--- src/rtl/ee354_numlock_pkg.sv ---
// Shared state encoding, default timing parameters and sizing helper for the
// number-lock supervisory controller.
package ee354_numlock_pkg;

  typedef enum logic [1:0] {
    ARMED   = 2'd0,
    OPEN    = 2'd1,
    LOCKOUT = 2'd2
  } lock_state_e;

  localparam int DEF_DEBOUNCE_CYCLES = 4;
  localparam int DEF_MAX_FAILS       = 3;
  localparam int DEF_LOCKOUT_CYCLES  = 20;
  localparam int DEF_OPEN_CYCLES     = 10;
  localparam int DEF_IDLE_TIMEOUT    = 50;

  function automatic int max3(int a, int b, int c);
    int m;
    m = (a > b) ? a : b;
    return (m > c) ? m : c;
  endfunction

endpackage

--- src/rtl/ee354_numlock_ctrl_if.sv ---
// Board/lock-side signal bundle; master is the controller, slave is the
// buttons plus lock state machine driving it.
interface ee354_numlock_ctrl_if #(
  parameter int MAX_FAILS = 3
);
  localparam int FW = $clog2(MAX_FAILS + 1);

  logic          btn_u, btn_z;
  logic          q_I, q_Bad, unlock;
  logic          U, Z;
  logic          sm_clear, door_open, lockout;
  logic [FW-1:0] fail_count;
  logic [1:0]    state;

  modport master (
    input  btn_u, btn_z, q_I, q_Bad, unlock,
    output U, Z, sm_clear, door_open, lockout, fail_count, state
  );

  modport slave (
    output btn_u, btn_z, q_I, q_Bad, unlock,
    input  U, Z, sm_clear, door_open, lockout, fail_count, state
  );
endinterface

--- src/rtl/ee354_debounce.sv ---
// Two-flop synchronizer followed by a stability counter; the output follows
// the input only after DEBOUNCE_CYCLES consecutive differing samples.
module ee354_debounce #(
  parameter int DEBOUNCE_CYCLES = 4
) (
  input  logic clk,
  input  logic reset,
  input  logic raw,
  output logic deb
);
  localparam int CW = $clog2(DEBOUNCE_CYCLES + 1);
  localparam logic [CW-1:0] CNT_LAST = CW'(DEBOUNCE_CYCLES - 1);

  logic          sync1, sync2;
  logic [CW-1:0] cnt;

  always_ff @(posedge clk or negedge reset) begin
    if (!reset) begin
      sync1 <= 1'b0;
      sync2 <= 1'b0;
      cnt   <= '0;
      deb   <= 1'b0;
    end else begin
      sync1 <= raw;
      sync2 <= sync1;
      if (sync2 == deb) cnt <= '0;
      else if (cnt == CNT_LAST) begin
        deb <= sync2;
        cnt <= '0;
      end else cnt <= cnt + CW'(1);
    end
  end
endmodule

--- src/rtl/ee354_numlock_ctrl.sv ---
// Supervisor for the number lock: debounced buttons, bad-attempt lockout,
// door-open window and abandoned-entry clearing.
module ee354_numlock_ctrl
  import ee354_numlock_pkg::*;
#(
  parameter int DEBOUNCE_CYCLES = DEF_DEBOUNCE_CYCLES,
  parameter int MAX_FAILS       = DEF_MAX_FAILS,
  parameter int LOCKOUT_CYCLES  = DEF_LOCKOUT_CYCLES,
  parameter int OPEN_CYCLES     = DEF_OPEN_CYCLES,
  parameter int IDLE_TIMEOUT    = DEF_IDLE_TIMEOUT
) (
  input logic                 clk,
  input logic                 reset,
  ee354_numlock_ctrl_if.master bus
);
  localparam int FW = $clog2(MAX_FAILS + 1);
  localparam int TW = $clog2(max3(OPEN_CYCLES, LOCKOUT_CYCLES, IDLE_TIMEOUT)) + 1;
  localparam logic [FW-1:0] FAIL_MAX    = FW'(MAX_FAILS);
  localparam logic [TW-1:0] T_OPEN      = TW'(OPEN_CYCLES);
  localparam logic [TW-1:0] T_LOCK      = TW'(LOCKOUT_CYCLES);
  localparam logic [TW-1:0] T_IDLE_LAST = TW'(IDLE_TIMEOUT - 1);

  lock_state_e   state;
  logic [TW-1:0] timer, idle_cnt;
  logic [FW-1:0] fail_count, fail_inc;
  logic          sm_clear, bad_prev, unl_prev;
  logic          bad_rise, unl_rise, btn_any;
  logic [1:0]    deb;

  // deb[0] = U button, deb[1] = Z button
  ee354_debounce #(.DEBOUNCE_CYCLES(DEBOUNCE_CYCLES)) u_deb [1:0] (
    .clk   (clk),
    .reset (reset),
    .raw   ({bus.btn_z, bus.btn_u}),
    .deb   (deb)
  );

  assign btn_any  = |deb;
  assign bad_rise = bus.q_Bad & ~bad_prev;
  assign unl_rise = bus.unlock & ~unl_prev;
  assign fail_inc = (fail_count == FAIL_MAX) ? FAIL_MAX : fail_count + FW'(1);

  always_ff @(posedge clk or negedge reset) begin
    if (!reset) begin
      state      <= ARMED;
      timer      <= '0;
      idle_cnt   <= '0;
      fail_count <= '0;
      sm_clear   <= 1'b0;
      bad_prev   <= 1'b0;
      unl_prev   <= 1'b0;
    end else begin
      bad_prev <= bus.q_Bad;
      unl_prev <= bus.unlock;
      case (state)
        ARMED: begin
          sm_clear <= 1'b0;
          if (unl_rise) begin
            fail_count <= '0;
            timer      <= T_OPEN;
            idle_cnt   <= '0;
            state      <= OPEN;
          end else if (bad_rise && fail_inc == FAIL_MAX) begin
            fail_count <= fail_inc;
            timer      <= T_LOCK;
            idle_cnt   <= '0;
            sm_clear   <= 1'b1;
            state      <= LOCKOUT;
          end else begin
            if (bad_rise) fail_count <= fail_inc;
            if (bus.q_I || btn_any) idle_cnt <= '0;
            else if (idle_cnt == T_IDLE_LAST) begin
              idle_cnt <= '0;
              sm_clear <= 1'b1;
            end else idle_cnt <= idle_cnt + TW'(1);
          end
        end
        OPEN: begin
          idle_cnt <= '0;
          if (timer <= TW'(1)) begin
            timer    <= '0;
            sm_clear <= 1'b1;
            state    <= ARMED;
          end else timer <= timer - TW'(1);
        end
        LOCKOUT: begin
          idle_cnt <= '0;
          if (timer != '0) timer <= timer - TW'(1);
          // Expired timer holds at zero until every button is released.
          if (timer <= TW'(1) && !btn_any) begin
            fail_count <= '0;
            sm_clear   <= 1'b0;
            state      <= ARMED;
          end else sm_clear <= 1'b1;
        end
        default: begin
          sm_clear <= 1'b0;
          state    <= ARMED;
        end
      endcase
    end
  end

  assign bus.U          = deb[0] & (state == ARMED);
  assign bus.Z          = deb[1] & (state == ARMED);
  assign bus.sm_clear   = sm_clear;
  assign bus.door_open  = (state == OPEN);
  assign bus.lockout    = (state == LOCKOUT);
  assign bus.fail_count = fail_count;
  assign bus.state      = state;
endmodule

--- src/flat_wrapper.sv ---
// flat-port wrapper written by rule: the top's interface ports become plain ports
module ee354_numlock_ctrl_flat import ee354_numlock_pkg::*;
#(
  parameter int DEBOUNCE_CYCLES = DEF_DEBOUNCE_CYCLES,
  parameter int MAX_FAILS       = DEF_MAX_FAILS,
  parameter int LOCKOUT_CYCLES  = DEF_LOCKOUT_CYCLES,
  parameter int OPEN_CYCLES     = DEF_OPEN_CYCLES,
  parameter int IDLE_TIMEOUT    = DEF_IDLE_TIMEOUT
)
  (clk, reset, bus_btn_u, bus_btn_z, bus_q_I, bus_q_Bad, bus_unlock, bus_U, bus_Z, bus_sm_clear, bus_door_open, bus_lockout, bus_fail_count, bus_state);
  ee354_numlock_ctrl_if #(.MAX_FAILS(MAX_FAILS)) bus_i ();
  input logic clk;
  input logic reset;
  input wire logic [$bits(bus_i.btn_u)-1:0] bus_btn_u;
  input wire logic [$bits(bus_i.btn_z)-1:0] bus_btn_z;
  input wire logic [$bits(bus_i.q_I)-1:0] bus_q_I;
  input wire logic [$bits(bus_i.q_Bad)-1:0] bus_q_Bad;
  input wire logic [$bits(bus_i.unlock)-1:0] bus_unlock;
  output wire logic [$bits(bus_i.U)-1:0] bus_U;
  output wire logic [$bits(bus_i.Z)-1:0] bus_Z;
  output wire logic [$bits(bus_i.sm_clear)-1:0] bus_sm_clear;
  output wire logic [$bits(bus_i.door_open)-1:0] bus_door_open;
  output wire logic [$bits(bus_i.lockout)-1:0] bus_lockout;
  output wire logic [$bits(bus_i.fail_count)-1:0] bus_fail_count;
  output wire logic [$bits(bus_i.state)-1:0] bus_state;
  assign bus_i.btn_u = bus_btn_u;
  assign bus_i.btn_z = bus_btn_z;
  assign bus_i.q_I = bus_q_I;
  assign bus_i.q_Bad = bus_q_Bad;
  assign bus_i.unlock = bus_unlock;
  assign bus_U = bus_i.U;
  assign bus_Z = bus_i.Z;
  assign bus_sm_clear = bus_i.sm_clear;
  assign bus_door_open = bus_i.door_open;
  assign bus_lockout = bus_i.lockout;
  assign bus_fail_count = bus_i.fail_count;
  assign bus_state = bus_i.state;
  ee354_numlock_ctrl #(.DEBOUNCE_CYCLES(DEBOUNCE_CYCLES), .MAX_FAILS(MAX_FAILS), .LOCKOUT_CYCLES(LOCKOUT_CYCLES), .OPEN_CYCLES(OPEN_CYCLES), .IDLE_TIMEOUT(IDLE_TIMEOUT)) u_core (.clk(clk), .reset(reset), .bus(bus_i));
endmodule
--- config.mk ---
export PLATFORM = ihp-sg13g2
export DESIGN_NAME = ee354_numlock_ctrl_flat
export DESIGN_NICKNAME = d
export VERILOG_FILES = /design/src/rtl/ee354_numlock_pkg.sv /design/src/rtl/ee354_numlock_ctrl_if.sv /design/src/rtl/ee354_debounce.sv /design/src/rtl/ee354_numlock_ctrl.sv /design/src/flat_wrapper.sv
export SDC_FILE = /design/constraint.sdc
export NUM_CORES = 1
export LEC_CHECK = 0
export ABC_AREA = 1
export BUFFER_PORTS_ARGS = -buffer_cell sg13g2_buf_2
export CAP_MARGIN = 20
export CORE_UTILIZATION = 55
export DETAILED_ROUTE_END_ITERATION = 8
export GPL_TIMING_DRIVEN = 0
export PLACE_DENSITY = 0.79
export SYNTH_ARGS = -nofsm -noshare
export SYNTH_HDL_FRONTEND = slang
export SYNTH_HIERARCHICAL = 1
export SYNTH_SLANG_ARGS = --single-unit
--- constraint.sdc ---
create_clock -name clk -period 0.95 [get_ports clk]
set_input_delay 0.285 -clock clk [delete_from_list [all_inputs] [get_ports clk]]
set_output_delay 0.285 -clock clk [all_outputs]
set_load 0.03 [all_outputs]
Word-level counts from Yosys, hierarchy flattened
Index checks and enable logic that the tools add are counted.

Output and inout bits: 9. Input port bits: 7. Word-level logic and storage cells: 90. Register bits: 33.

$lt $le $gt $ge: 1. Equal/unequal tests: 14. Bitwise operators: 8. Add/sub/neg operators: 5. Multiplexer cells: 31. Reductions and logical operators: 16.

Operator list (number): 2-to-1 mux 7 bit (8); one-hot mux 7 bit (3 select lines) (1); 2-to-1 mux 2 bit (8); one-hot mux 7 bit (2 select lines) (1); 2-to-1 mux 3 bit (4); AND reduction 3 bit (3); adder 7 x 1 -> 7 bit (second input constant) (1); == test 7 x 6 -> 1 bit (second input constant) (1); less-or-equal comparator 7 x 1 -> 1 bit (second input constant) (1); nonzero test 7 bit (1); subtractor 7 x 1 -> 7 bit (second input constant) (1); adder 3 x 1 -> 3 bit (second input constant) (2); == test 2 bit (second input constant) (3); == test 3 x 2 -> 1 bit (second input constant) (2); 2-to-1 mux 1 bit (6); inequality test 2 x 1 -> 1 bit (second input constant) (3); one-hot mux 2 bit (3 select lines) (1); AND 1 bit (4); inequality test 4 x 1 -> 1 bit (second input constant) (1); NOT 1 bit (4); one-hot mux 2 bit (2 select lines) (1); AND reduction 2 bit (2); nonzero test 2 bit (2); OR reduction 2 bit (2); other kinds (10) (12).

Depth between registers and ports, before layout
Gate-level depths: netlist (run 1).

Word-level depth: 7. Mapped depth: 9. Depth with buffers taken out: 9.

By module
The synthesis (run 1) kept the hierarchy.

By module, submodules not included: ee354_numlock_ctrl (area an instance 2295.2 µm², sequential area each 1028.8 µm², cells each 167, times used 1); ee354_debounce (area an instance 402.8 µm², sequential area each 293.9 µm², cells each 19, times used 2).

Worst setup path after synthesis (run 1)
Ideal clock, no wire load.

Path kind: register to register. Start point: reg u_core.state[1], in the netlist u_core/bus.state[1]. End point: reg u_core.timer[2]. Cell stages (with the launch flop): 8. Data required time: 0.832 ns. Setup time: 0.118 ns. Period minus slack after synthesis: 1.044 ns. Path buffers: 0. Data arrival time: 0.926 ns. Slack: -0.094 ns. Path through: dfrbpq_1 -> inv_2 -> nor2_2 -> nand2_2 -> nand2b_2 -> nand2_2 -> nand2_1 -> nor2b_1.

Cells in the longest elaborated chain, start to end: 3. Elaborated cells between the ends (all ways): 8. Classes of those cells: 4 x eq/ne; 1 x mux; 3 x reduce/logical.

Ends and longest elaborated chain: start, declared (line ee354_numlock_ctrl.sv:23) `lock_state_e state;`; start signal, assigned (line ee354_numlock_ctrl.sv:45) `state <= ARMED;`; start signal, assigned (line ee354_numlock_ctrl.sv:62) `state <= OPEN;`; start signal, assigned (line ee354_numlock_ctrl.sv:68) `state <= LOCKOUT;`; == test 2 bit *; via bus_lockout (line flat_wrapper.sv:23) `output wire logic [$bits(bus_i.lockout)-1:0] bus_lockout;`; inequality test 2 x 1 -> 1 bit (no line) / nonzero test 3 bit (equally long branches); AND reduction 3 bit (no line); end signal, assigned (line ee354_numlock_ctrl.sv:84) `end else timer <= timer - TW'(1);`; end signal, assigned (line ee354_numlock_ctrl.sv:88) `if (timer != '0) timer <= timer - TW'(1);`; end, declared (line ee354_numlock_ctrl.sv:24) `logic [TW-1:0] timer, idle_cnt;`.

Mark *: on every way through the listed nets, which the timed path passes. The rest lies on a longest branch. A chain may end at the register's enable or synchronous reset.

Final worst setup path (run 1)
Start point: reg u_core.state[0], in the netlist u_core/bus.state[0]. End point: out bus_U.

Cells in the longest elaborated chain, start to end: 2.

Ends and longest elaborated chain: logical NOT 2 bit (line ee354_numlock_ctrl.sv:104) `assign bus.U = deb[0] & (state == ARMED);`; AND 1 bit (line ee354_numlock_ctrl.sv:104); end, declared (line flat_wrapper.sv:19) `output wire logic [$bits(bus_i.U)-1:0] bus_U;`.

No other way between the ends.

==> results.txt, run 1 <==
* Final Routed Wirelength: about 5500 um
- Post-synthesis cell type count: 22
* Total global-route track usage: under 10%
- In this run the cell area of the synthesized design comes to between 3000 and 4000 um^2.
* Post-route setup TNS: -0.669 ns
- Slack of the worst reg-to-reg path: -0.08 ns
* Maximum vdd drop: ~21 mV
- Number of buffers between clock root and the deepest sink: 2
- Number of global-route vias before repair: between 1000 and 1500
- Worst slew margin relative to its limit: around nine tenths
- Final hold analysis gives a worst-case slack of between 0.1 and 0.15 ns.
- The tree is rooted in a sg13g2_buf_4.
- The worst register-to-register path begins at u_core/bus.state[0]$_DFFE_PN0P_.
* Pins over their fanout limit: 0
- Of the post-synthesis cell area, the part taken by muxes is 0%.
- The worst setup path is captured at a primary output.
- Crit path required time: 0.66 ns
- The first global-routing pass estimated roughly 8300 um of wire.
- Setup slack on the critical path of the routed design comes to -0.0852 ns.
* Count of TritonRoute iterations in the first routing pass: 4
- Detailed routing placed a total of approximately 190 um of wire on Metal4.
* Result of the run: finished with violations
- Fraction of final layout cells with drive strength greater than 1: approximately a third
- Proportion of netlist area held by the largest area contributor: 52.1%
* Wire length on Metal3: between 2000 and 2500 um
- The count of final hold-check violations is 0.
* Leading cell types by count after synthesis: sg13g2_dfrbpq_1 (33), sg13g2_nand2_1 (31), sg13g2_nor2_1 (27)
* Part of the Yosys area used for sequential elements: roughly 52%
- The routed layout has ~1500 vias.
* H-Tree Depth: 3
* Leak: about 120 nW
- The repair_antennas step left the layout with diodes totalling 0.
- Post-synth top area cell: sg13g2_dfrbpq_1
- Top area cells in the synthesized netlist: sg13g2_dfrbpq_1 (52%), sg13g2_nand2_1 (7.3%), sg13g2_nor2_1 (6.3%)
- Across the routed clock network, the largest skew measured is ~0.0086 ns.
- Number of clock buffers inserted by TritonCTS: 9
- The checks that failed: negative setup slack.
* Initial antenna violation count: 0
- The number of placed instances, taps included, is between 200 and 250.
- Summing all non-filler instances in the final layout gives an area of between 3000 and 4000 um^2.
- Average footprint of a synthesized cell: between 15 and 20 um^2
- Simple-gate portion of the synthesized area: about 33%
- For this floorplan the total number of well-tap instances is 0.
- Final estimated routing congestion in global placement: 0.480
- The detail route stage leaves a number of antenna-violating nets equal to 0.
* Area of the core region: approximately 5300 um^2
* Parity-gate share of the synthesized area counting xor and xnor cells: under 10%
- The most used flip-flop cell after synthesis is sg13g2_dfrbpq_1.
* Placed standard-cell area: between 3000 and 4000 um^2
* Effective utilization at floorplan: between 50% and 60%
- Most numerous cell in the Yosys netlist: sg13g2_dfrbpq_1
- Iter 0 DRT Violations: 181
* Power Dens Cells: approximately 1400 nW/um^2
- In this run the critical register-to-register path is captured at u_core/timer[0]$_DFFE_PN0P_.
- Final #Nets: 274
* Die ar.: approximately 12000 um^2
- Avg WL per Cell: slightly above 20 um
- Count of cells along the worst hold path: 1
* Period Utilization, post-route: 109%
- In this run, post-CTS hold repair placed 0 buffers.
- Non-filler cells in the finished layout: 272
- For the worst-skew pair, the clock arrives at the later sink with an insertion delay of 0.23 ns.
- The detailed router put a total of between 2000 and 3000 um of wire on Metal2.
- For this design, the slowest cell found on the critical path is sg13g2_dfrbpq_2.
- After clock tree synthesis, the clock-pin slew on the worst setup and hold paths is approximately 0.050 ns.
- Post-synthesis register bit count: 33
- Synth-to-layout area growth: 26.6%
* Site row count: 19
* Fmax: between 900 and 1000 MHz
- The total overflow left after global routing is 0.
- For hold timing, the worst endpoint is u_core/u_deb[1]/sync1$_DFF_PN0_.
* Cell count of the worst reg-to-reg path: 10
- STA classifies the critical path startpoint as a flop.
- Along the worst path, the maximum fanout reaches 4.
* Hold wc startpoint: bus_btn_z
* Final setup violating endpoints: 17
- Data arrives at the worst endpoint at 0.75 ns.
- The signal on the critical path passes through nor2_2, inv_2, nor2b_2, buf_8.
- Counting I/O delays and the setup requirement, the final critical path takes 1.04 ns.
- The floorplan step set the die height to 110 um.
* DRC Markers: 0
* Gate Count Post-Synth: between 200 and 250
- I/O pin cnt: 16
- Input and output buffers added on the ports amount to 15.
- TritonCTS built the clock tree.
- Power comes to between 0.005 and 0.006 W.
- Warnings from Yosys: 6
- Using the TritonRoute via totals, the vias-per-cell ratio works out to approximately 5.5.
* Biggest cell delay along the critical path: around 0.21 ns
- Synthesized-area fraction occupied by ao, oa, aoi and oai cells: 4.39%
* Chip Width: around 110 um
- Critical path start-end classification: flop to primary output
- Pin count of the biggest net entering global routing: 9
* Clock sinks: 33
- Synthesis produced a netlist with a net count of approximately 210.
* Final HPWL from detailed placement: 3480 um
- Combinational family with the most area after synthesis: simple AND/OR/NAND/NOR gates
- Transition at the pin with the smallest max-transition slack: 0.240 ns
- Across the run, the number of max-cap violations was 0.
* Hold/Removal Path Class: input port to flop
- Setup repair after global routing could not meet its margin everywhere.
* Max-slew violation total from the final report: 0
[sequential cells by signal (all words and copies together) (netlist names)]
register,cells
u_core/timer,7
u_core/unl_prev,1
u_core/u_deb/cnt,6
u_core/bad_prev,1
u_core/u_deb/deb,2
u_core/idle_cnt,7
u_core/u_deb/sync2,2
u_core/bus.state,2
u_core/bus.sm_clear,1
u_core/u_deb/sync1,2
u_core/bus.fail_count,2
[metrics by stage]
stage          setup slack [ns]  util [%]
2_1_floorplan           -0.0246         -
3_3_place_gp             -0.114      60.6
3_5_place_dp             -0.125      61.3
4_1_cts                 -0.0664      67.8
5_1_grt                  -0.133      73.4
6_report                -0.0852      73.4
[how the worst max path moves through the flow]
stage	from	endpoint	slack, ns	depth (start not counted)
global route	u_core/bus.state[0]$_DFFE_PN0P_	bus_U	-0.13	4
floorplan	u_core/bus.state[1]$_DFFE_PN0P_	u_core/timer[2]$_DFFE_PN0P_	-0.02	7
detailed placement	bus_q_Bad	u_core/timer[2]$_DFFE_PN0P_	-0.12	8
CTS	u_core/bus.state[1]$_DFFE_PN0P_	bus_U	-0.07	4
global placement	bus_q_Bad	u_core/timer[2]$_DFFE_PN0P_	-0.11	8
finish	u_core/bus.state[0]$_DFFE_PN0P_	bus_U	-0.09	4
[final cells by class]
type | instances | area (um^2)
Sequential cell | 33 | 1620
Clock inverter | 7 | 38.1
Inverter | 28 | 178
Clock buffer | 9 | 131
Timing Repair Buffer | 51 | 537
Multi-Input combinational cell | 144 | 1420
Fill cell | 226 | 1420
[kinds of logic after synthesis]
| logic type | Yosys count |
|---|---|
| and+or+nand+nor | 119 |
| DFF | 33 |
| buffers and inverters | 28 |
| AOI/OAI and AO/OA | 15 |
| xor gates and xnor gates | 10 |
[where the power goes]
part	internal, W	switching [W]
clock network	0.000369	0.000349
registers	0.00237	0.000232
logic	0.000990	0.00113
[critical path: cells and delay by family, from the launching register on]
kind,cells,cell delay (ns)
flops,1,0.21
simple gates,2,0.15
buf+inv,2,0.15
[cells in the final DEF, fill, tap and decap left out, types with 2 or more instances in the layout]
cell             count
sg13g2_dfrbpq_1     29
sg13g2_inv_1        25
sg13g2_buf_1        24
sg13g2_nand2_1      22
sg13g2_nor2_1       21
sg13g2_nand2_2      19
sg13g2_buf_2        17
sg13g2_nor2_2       13
sg13g2_buf_4        12
sg13g2_nand3_1      11
sg13g2_nor3_1        9
sg13g2_xnor2_1       9
sg13g2_nor2b_1       9
sg13g2_inv_2         8
sg13g2_a21oi_1       8
sg13g2_buf_8         7
sg13g2_nor2b_2       4
sg13g2_a21oi_2       4
sg13g2_dfrbpq_2      4
sg13g2_o21ai_1       3
sg13g2_nor3_2        3
sg13g2_nand2b_1      3
sg13g2_inv_4         2
sg13g2_nand2b_2      2
[per-layer routing]
metal	vias to the layer above	global-route usage, %	part of all wire [%]
Metal1	794	-	-
Metal2	668	15.7	54
Metal3	39	9.91	42
Metal4	0	0	3.4
Metal5	-	0	0
[repair_timing]
action,4_1_cts,5_1_grt
pin swaps,11,16
gates resized for setup,13,38
setup buffers,17,15
endpoints found under the setup margin,6,22
Power figures use the tool's default switching activity.
==> run 2, diff against run 1 <==
- PLACE_DENSITY: 0.79 -> 0.77
- SETUP_SLACK_MARGIN: default -> 0.05
==> run 2 against run 1 <==
The run still ends with negative setup slack unresolved. Routed wire length decreased by 0.80%. Clock skew about the same. Non-clock buffer count is 13 lower. Critical endpoint unchanged. Largest cell class unchanged.
==> results.txt, run 2 (synthesized netlist as in run 1, its figures left out) <==
* Fraction of final layout cells with drive strength greater than 1: 34.7% (-0.18 points)
- Worst setup SP type: flop
- Worst slew margin relative to its limit: 92.4% (+2.0 points)
- Transition at the pin with the smallest max-transition slack: 0.190 ns (-0.0498 ns)
- Final HPWL from detailed placement: 3600 um (+3.3%)
- Total internal power: 0.00358 W (-4.1%)
* CTS root buffer: sg13g2_buf_4
- Chip Width: 110 um (unchanged)
- Total of fill cells in the finished design: 255 (+13%)
* Non-filler cells in the finished layout: 259 (-4.8%)
- Failing checks: negative setup slack
- Clock share of power: 13.8% (+0.6 points)
* Avg WL per Cell: 21.0 um (+4.2%)
* Clock-pin slew on the worst setup and hold paths: 0.05 ns (about the same)
- The maximum operating frequency is 974 MHz (+0.82%).
- The cell total after placement was 225 (unchanged).
* Critical path start-end classification: flop to primary output
* Clock latency on the worst-skew pair: 0.23 ns (about the same)
- DRC Markers: 0 (unchanged)
- The remaining global-route overflow is 0 (unchanged).
* RSZ-0062 raised after global routing: true
- Hold-fix buffers at CTS: 0 (unchanged)
- Area of the core region: 5340 um^2 (unchanged)
- The I/O pin total came to 16 (unchanged).
- Switching Fraction: 31.9% (+0.50 points)
* # Taps: 0 (unchanged)
- In the final layout, the registers with the most flip-flops are u_core/idle_cnt x7, u_core/timer x7, u_core/u_deb/cnt x6.
- The final instance area is 3770 um^2 (-4.0%).
- Total power: 0.00525 W (-3.4%)
- Placement Setup Slack: -0.259 ns (-0.134 ns)
* Final min period: 1.03 ns (-0.00837 ns)
- The highest ir drop seen on vdd was 16.0 mV (-25%).
- Commonest cells after routing, fill and taps aside: sg13g2_dfrbpq_1 (29), sg13g2_inv_1 (25), sg13g2_nand2_1 (25)
* Period Utilization, post-route: 108% (-0.88 points)
* Pin count of the biggest net entering global routing: 9 (unchanged)
- The overall routing resource usage is 6.74% (+0.53 points).
* Sequential share of power: 49.5% (+1.6 points)
* Maximum fanout along the worst path: 3 (-1)
- Number of global-route vias before repair: 1535 (+4.1%)
- Crit path required time: 0.66 ns (about the same)
* Final Hold Viols: 0 (unchanged)
- The flow ran to the end, but the final reports show violations.
- Effective utilization at floorplan: 58.0% (unchanged)
- The final worst-path setup slack is -0.0768 ns (+0.00837 ns).
* Leak: 122 nW (+2.4%)
- The flip-flop and latch area was 1620 um^2 (unchanged).
* Final #Nets: 261 (-4.7%)
- IO buf count: 15 (unchanged)
- H-Tree Depth: 3 (unchanged)
- The combinational share of power is 36.7% (-2.2 points).
- Site row count: 19 (unchanged)
- Final Routed Wirelength: 5450 um (-0.80%)
- Iter 0 DRT Violations: 121 (-33%)
- The power per cell area is 1390 nW/um^2 (+0.64%).
- The area of the multi-input gates was 1400 um^2 (-1.0%).
* Max-slew violation total from the final report: 0 (unchanged)
- The endpoint arrival time on the critical path is 0.74 ns (about the same).
* Die ar.: 12100 um^2 (unchanged)
- The number of sinks on the clock net was 33 (unchanged).
* Initial antenna violation count: 0 (unchanged)
* Clock tree skew after final layout: 0.00884 ns (+0.000246 ns)
- Count of TritonRoute iterations in the first routing pass: 4 (unchanged)
- Final setup violating endpoints: 15 (-2)
- Y dimension of the die: 110 um (unchanged)
* CTS tree: done
* Count of vias placed by the detailed router: 1482 (-1.3%)
* Number of nets still failing antenna checks after routing: 0 (unchanged)
- Number of clock buffers inserted by TritonCTS: 9 (unchanged)
- Most common cell after layout, fill and taps aside: sg13g2_dfrbpq_1
* Synth-to-layout area growth: 21.5%
- Pins over their fanout limit: 0 (unchanged)
* DR vias/cell: 5.72 (+3.7%)
* Placed standard-cell area: 3280 um^2 (unchanged)
- The worst-case clock buffer depth was 2 (unchanged).
- The number of max-cap violations is 0 (unchanged).
- Net switching power: 0.00168 W (-1.8%)
- Hold/Removal Path Class: input port to flop
- Final estimated routing congestion in global placement: 0.469 (-2.3%)
- Slack of the worst reg-to-reg path: -0.05 ns (+0.03 ns)
- Global-route wire length before repair: 9040 um (+8.7%)
- The worst setup path is captured at a primary output.
- The antenna diode count is 0 (unchanged).
==> run 2: final cells by class <==
type,instances,share of cell area (%)
sequential,33,43.1
clock inverter,7,1.01
timing repair buffer,38,10.4
clock buffer,9,3.47
inverter,28,4.81
multi-input combinational,144,37.2
==> run 2: layer usage <==
metal   wire length, um  share of wire, %  GRT usage [%]
Metal2             2860                53           17.7
Metal3             2250                41           10.0
Metal4              333               6.1          0.238
Metal5                0                 0              0
==> run 2: power by group through the flow <==
stage | combinational (W) | sequential, W | clock (W)
2_1_floorplan | 0.00106 | 0.00264 | 0
4_1_cts | 0.00172 | 0.00260 | 0.000738
3_5_place_dp | 0.00150 | 0.00261 | 0
6_report | 0.00193 | 0.00260 | 0.000725
3_3_place_gp | 0.00144 | 0.00260 | 0
5_1_grt | 0.00213 | 0.00264 | 0.000807
==> run 2: timing repair <==
action,in CTS,in global routing
setup buffers,15,4
cloned,0,0
pin swaps,16,7
gates resized for setup,25,21
setup endpoints to repair,32,41
==> run 2: through the flow <==
step           util [%]  setup TNS, ns  hold slack (ns)
6_report           70.5         -0.582            0.145
5_1_grt            70.5          -2.31            0.123
4_1_cts            68.3         -0.266            0.137
3_5_place_dp       61.3          -5.18            0.186
3_3_place_gp       60.6         -0.630            0.184
2_1_floorplan         -        -0.0899            0.184
==> run 2: path summary, 6_finish.rpt <==
path	from	cells past startpoint	to
max	u_core/bus.state[0]$_DFFE_PN0P_	4	bus_U
min	bus_btn_z	1	u_core/u_deb[1]/sync1$_DFF_PN0_
max reg2reg	u_core/bus.state[0]$_DFFE_PN0P_	8	u_core/timer[3]$_DFFE_PN0P_
min reg2reg	u_core/u_deb[0]/sync1$_DFF_PN0_	0	u_core/u_deb[0]/sync2$_DFF_PN0_
max in group asynchronous	reset	4	u_core/idle_cnt[2]$_DFFE_PN0P_
min in group asynchronous	reset	2	u_core/timer[4]$_DFFE_PN0P_
==> run 2: worst max-delay path, cell delays in order (launching register included) <==
cell,delay [ns]
sg13g2_dfrbpq_2,0.21
sg13g2_nor2_2,0.08
sg13g2_inv_2,0.05
sg13g2_nor2b_1,0.05
sg13g2_buf_2,0.12
==> run 3, diff against run 2 <==
- ABC_AREA: 1 -> default
- CORE_UTILIZATION: 55 -> 34
- PLACE_DENSITY: 0.77 -> default
==> run 3 against run 2 <==
The run still ends with negative setup slack unresolved. Worst setup slack got worse by 0.068 ns. Final cell count shrank 12%. Cell area down 2.4%. Register-to-register slack got worse by 0.09 ns. Critical endpoint is now u_core/timer[3]$_DFFE_PN0P_. First-iteration DRC count is 42% lower. Die area increased by 32%. Synthesized cell count down 23%. Clock-buffer cell count unchanged.
==> results.txt, run 3 <==
- The sequential element share of the synthesized area was 56.6% (+4.4 points).
- The top cell type's share of synthesized area was 56.6% (+4.4 points).
* Max stage delay cell, worst path: sg13g2_dfrbpq_2
* Crit path capture: u_core/timer[3]$_DFFE_PN0P_
- Crit-path cells: buf_8, buf_1, nand2b_2, buf_1, nand2_2, nand2_2, o21ai_1, a21o_1
- The number of buffer and inverter instances along the worst setup path is 3 (+1).
- The remaining global-route overflow is 0 (unchanged).
- Critical path start-end classification: flop to flop
- Detail Route Metal4 WL: 78 um (-77%)
- IO buf count: 15 (unchanged)
- Avg WL per Cell: 22.3 um (+6.0%)
- The synthesized design spends more area on one cell type than any other, namely sg13g2_dfrbpq_1.
- Top area cells in the synthesized netlist: sg13g2_dfrbpq_1 (57%), sg13g2_nor2_1 (4.1%), sg13g2_a21oi_1 (3.8%)
- Total global-route track usage: 4.55% (-2.2 points)
- Simple-gate portion of the synthesized area: 22.9% (-11 points)
- The area growth from synthesis to layout is 28.7%.
* Summed area of non-filler cells in the final layout: 3680 um^2 (-2.4%)
- Synthesized-area fraction occupied by ao, oa, aoi and oai cells: 10.5% (+6.1 points)
- Number of nets still failing antenna checks after routing: 0 (unchanged)
* Final estimated routing congestion in global placement: 0.466 (-0.51%)
* Clock-pin slew on the worst setup and hold paths: 0.05 ns (about the same)
* Post-synthesis cell type count: 25 (+14%)
- The largest net degree at the start of global routing was 9 (unchanged).
* Most common flop cell mapped by yosys: sg13g2_dfrbpq_1
- Placed standard-cell area: 3070 um^2 (-6.3%)
- Clock latency on the worst-skew pair: 0.23 ns (about the same)
- The number of nets in the synthesized netlist was 165 (-22%).
* I/O pin cnt: 16 (unchanged)
- Result of the run: finished with violations
- The iteration-0 DRC count of the detailed router came to 70 (-42%).
- Max-slew violation total from the final report: 0 (unchanged)
* Transition at the pin with the smallest max-transition slack: 0.243 ns (+0.0532 ns)
- Chip Width: 127 um (+15%)
- Clock tree skew after final layout: 0.00891 ns (+0.0000736 ns)
- Final #Nets: 229 (-12%)
- The mean instance size in the synthesized netlist came to 18.1 um^2 (+20%).
- The total routed wire length on the Metal2 layer came to 2750 um (-4.0%).
* Leading cell types by count after synthesis: sg13g2_dfrbpq_1 (33), sg13g2_nor2_1 (16), sg13g2_a21oi_1 (12), sg13g2_nand3_1 (12), sg13g2_inv_1 (10)
- The most critical setup path has its startpoint at u_core/bus.state[0]$_DFFE_PN0P_.
- The relative slew slack is 90.3% (-2.1 points).
- Hold wc startpoint: bus_btn_u
- The total routed wirelength is 5060 um (-7.1%).
- The number of standard-cell rows in the floorplan came to 23 (+4).
* Final Hold Viols: 0 (unchanged)
- Top flop regs: u_core/idle_cnt x7, u_core/timer x7, u_core/u_deb/cnt x6
- Hold/Removal Path Class: input port to flop
- Clock sinks: 33 (unchanged)
- Biggest cell delay along the critical path: 0.20 ns (about the same)
* Element type at the critical path end: flop
- Power Dens Cells: 820 nW/um^2 (-41%)
* Number of inserted diodes: 0 (unchanged)
- The total DRC errors in the routed layout came to 0 (unchanged).
- The number of standard cells after synthesis is 158 (-23%).
* DR vias/cell: 5.95 (+4.0%)
* Endpoint arrival time on the critical path: 1.20 ns (+0.46 ns)
- The cell count of the worst reg-to-reg path came to 8 (unchanged).
- The first-pass GRT wire length came to 7740 um (-14%).
* Parity-gate share of the synthesized area counting xor and xnor cells: 5.08% (+0.40 points)
- Commonest cells after routing, fill and taps aside: sg13g2_buf_1 (31), sg13g2_dfrbpq_1 (27), sg13g2_inv_1 (15), sg13g2_nor2_1 (15)
* Final setup violating endpoints: 23 (+8)
* CTS root buffer: sg13g2_buf_4
* Y dimension of the die: 127 um (+15%)
* Top Family by Delay on Critical Path: compound AO/OA/AOI/OAI gates
* Share of synthesized area spent on multiplexers: 1.90% (+1.9 points)
* Area of the mapped netlist: 2860 um^2 (-7.8%)
- The first-pass detailed-route iteration total is 4 (unchanged).
* Warnings from Yosys: 6 (unchanged)
- The maximum operating frequency came to 914 MHz (-6.2%).
- Number of buffers between clock root and the deepest sink: 2 (unchanged)
* Effective utilization at floorplan: 36.0% (-22 points)
- The final critical-path share of the clock period was 115% (+7.1 points).
- Initial antenna violation count: 0 (unchanged)
- Area of the core region: 7930 um^2 (+48%)
- H-Tree Depth: 3 (unchanged)
- Max-cap viol count: 0 (unchanged)
- Slack of the worst reg-to-reg path: -0.14 ns (-0.09 ns)
- Final HPWL from detailed placement: 3250 um (-9.6%)
* Pins over their fanout limit: 0 (unchanged)
* Worst setup SP type: flop
* R2r endpoint: u_core/timer[3]$_DFFE_PN0P_
- Final min period: 1.09 ns (+0.0677 ns)
- The worst slack on hold paths was 0.142 ns (-0.00320 ns).
- Cell count along the critical path: 8 (+4)
- Failing checks: negative setup slack
* Maximum fanout along the worst path: 6 (+3)
- The data required time of the worst path was 1.06 ns (+0.40 ns).
- Leak: 290 nW (+140%)
- By area, the combinational part of the netlist is dominated by simple AND/OR/NAND/NOR gates.
- RSZ-0062 raised after global routing: true
* Wire length on Metal3: 2240 um (-0.80%)
- The library cell used most frequently in the layout, excluding fill and tap cells, is sg13g2_buf_1.
* Fraction of final layout cells with drive strength greater than 1: 26.9% (-7.9 points)
- CTS tree: done
- The routed via count is 1351 (-8.8%).
- Number of global-route vias before repair: 1341 (-13%)
* Maximum vdd drop: 4.78 mV (-70%)
* Reg-to-reg critical path startpoint: u_core/bus.state[0]$_DFFE_PN0P_
* Hold-fix buffers at CTS: 0 (unchanged)
* Number of clock buffers inserted by TritonCTS: 9 (unchanged)
* Worst Setup Slack, final: -0.145 ns (-0.0677 ns)
- The die footprint is 16000 um^2 (+32%).
- The instance count along the most critical hold path was 1 (unchanged).
- Post-synthesis register bit count: 33 (unchanged)
- The total number of tap cells is 0 (unchanged).
* Most numerous cell in the Yosys netlist: sg13g2_dfrbpq_1
[run 3: cells by family (layout without fill, tap and decap cells)]
kind of cell / after synthesis / after routing
AO/OA/AOI/OAI: 30 / 30
XOR/XNOR: 10 / 10
buffers and inverters: 12 / 81
flip-flops: 33 / 33
multiplexers: 3 / 3
AND/OR/NAND/NOR: 70 / 70
[run 3: worst min path at each step]
| stage | endpoint |
|---|---|
| after floorplan | u_core/u_deb[0]/sync2$_DFF_PN0_ |
| after global placement | u_core/u_deb[0]/sync2$_DFF_PN0_ |
| after detailed placement | u_core/u_deb[0]/sync2$_DFF_PN0_ |
| after CTS | u_core/u_deb[0]/sync1$_DFF_PN0_ |
| after global routing | u_core/u_deb[1]/sync1$_DFF_PN0_ |
| final | u_core/u_deb[0]/sync1$_DFF_PN0_ |
[run 3: per-stage QoR]
stage | total power [W] | setup TNS, ns | instances | setup WS (ns) | utilization, %
3_5_place_dp | 0.00231 | -5.02 | 180 | -0.307 | 38.7
5_1_grt | 0.00315 | -3.27 | 227 | -0.188 | 46.4
3_3_place_gp | 0.00230 | -2.07 | 173 | -0.267 | 38.1
2_1_floorplan | 0.00224 | -0.294 | 158 | -0.0643 | -
6_report | 0.00302 | -1.96 | 227 | -0.145 | 46.4
4_1_cts | 0.00304 | -2.56 | 214 | -0.189 | 44.9
[run 3: layout make-up]
cell class | count | area [um^2]
Fill cell | 463 | 4250
Sequential cell | 33 | 1630
Multi-Input combinational cell | 113 | 1230
Timing Repair Buffer | 53 | 543
Clock buffer | 9 | 131
Inverter | 10 | 58.1
Buffer | 2 | 47.2
Clock inverter | 7 | 38.1
[run 3: repair_timing]
item                                    CTS  global route
endpoints found under the hold margin     0             0
gates resized for setup                  29            10
setup buffers                            18            14
pin swaps                                17            12
endpoints found under the setup margin   22            24
[run 3: where the power goes]
part | internal, W | switching [W]
combinational | 0.000104 | 0.0000917
clock | 0.000369 | 0.000352
sequential | 0.00202 | 0.0000756
total | 0.00250 | 0.000519
[run 3: layer usage]
metal | track usage, % | part of all wire [%]
Metal2 | 11.1 | 54
Metal3 | 7.47 | 44
Metal4 | 0 | 1.5
Metal5 | 0 | 0
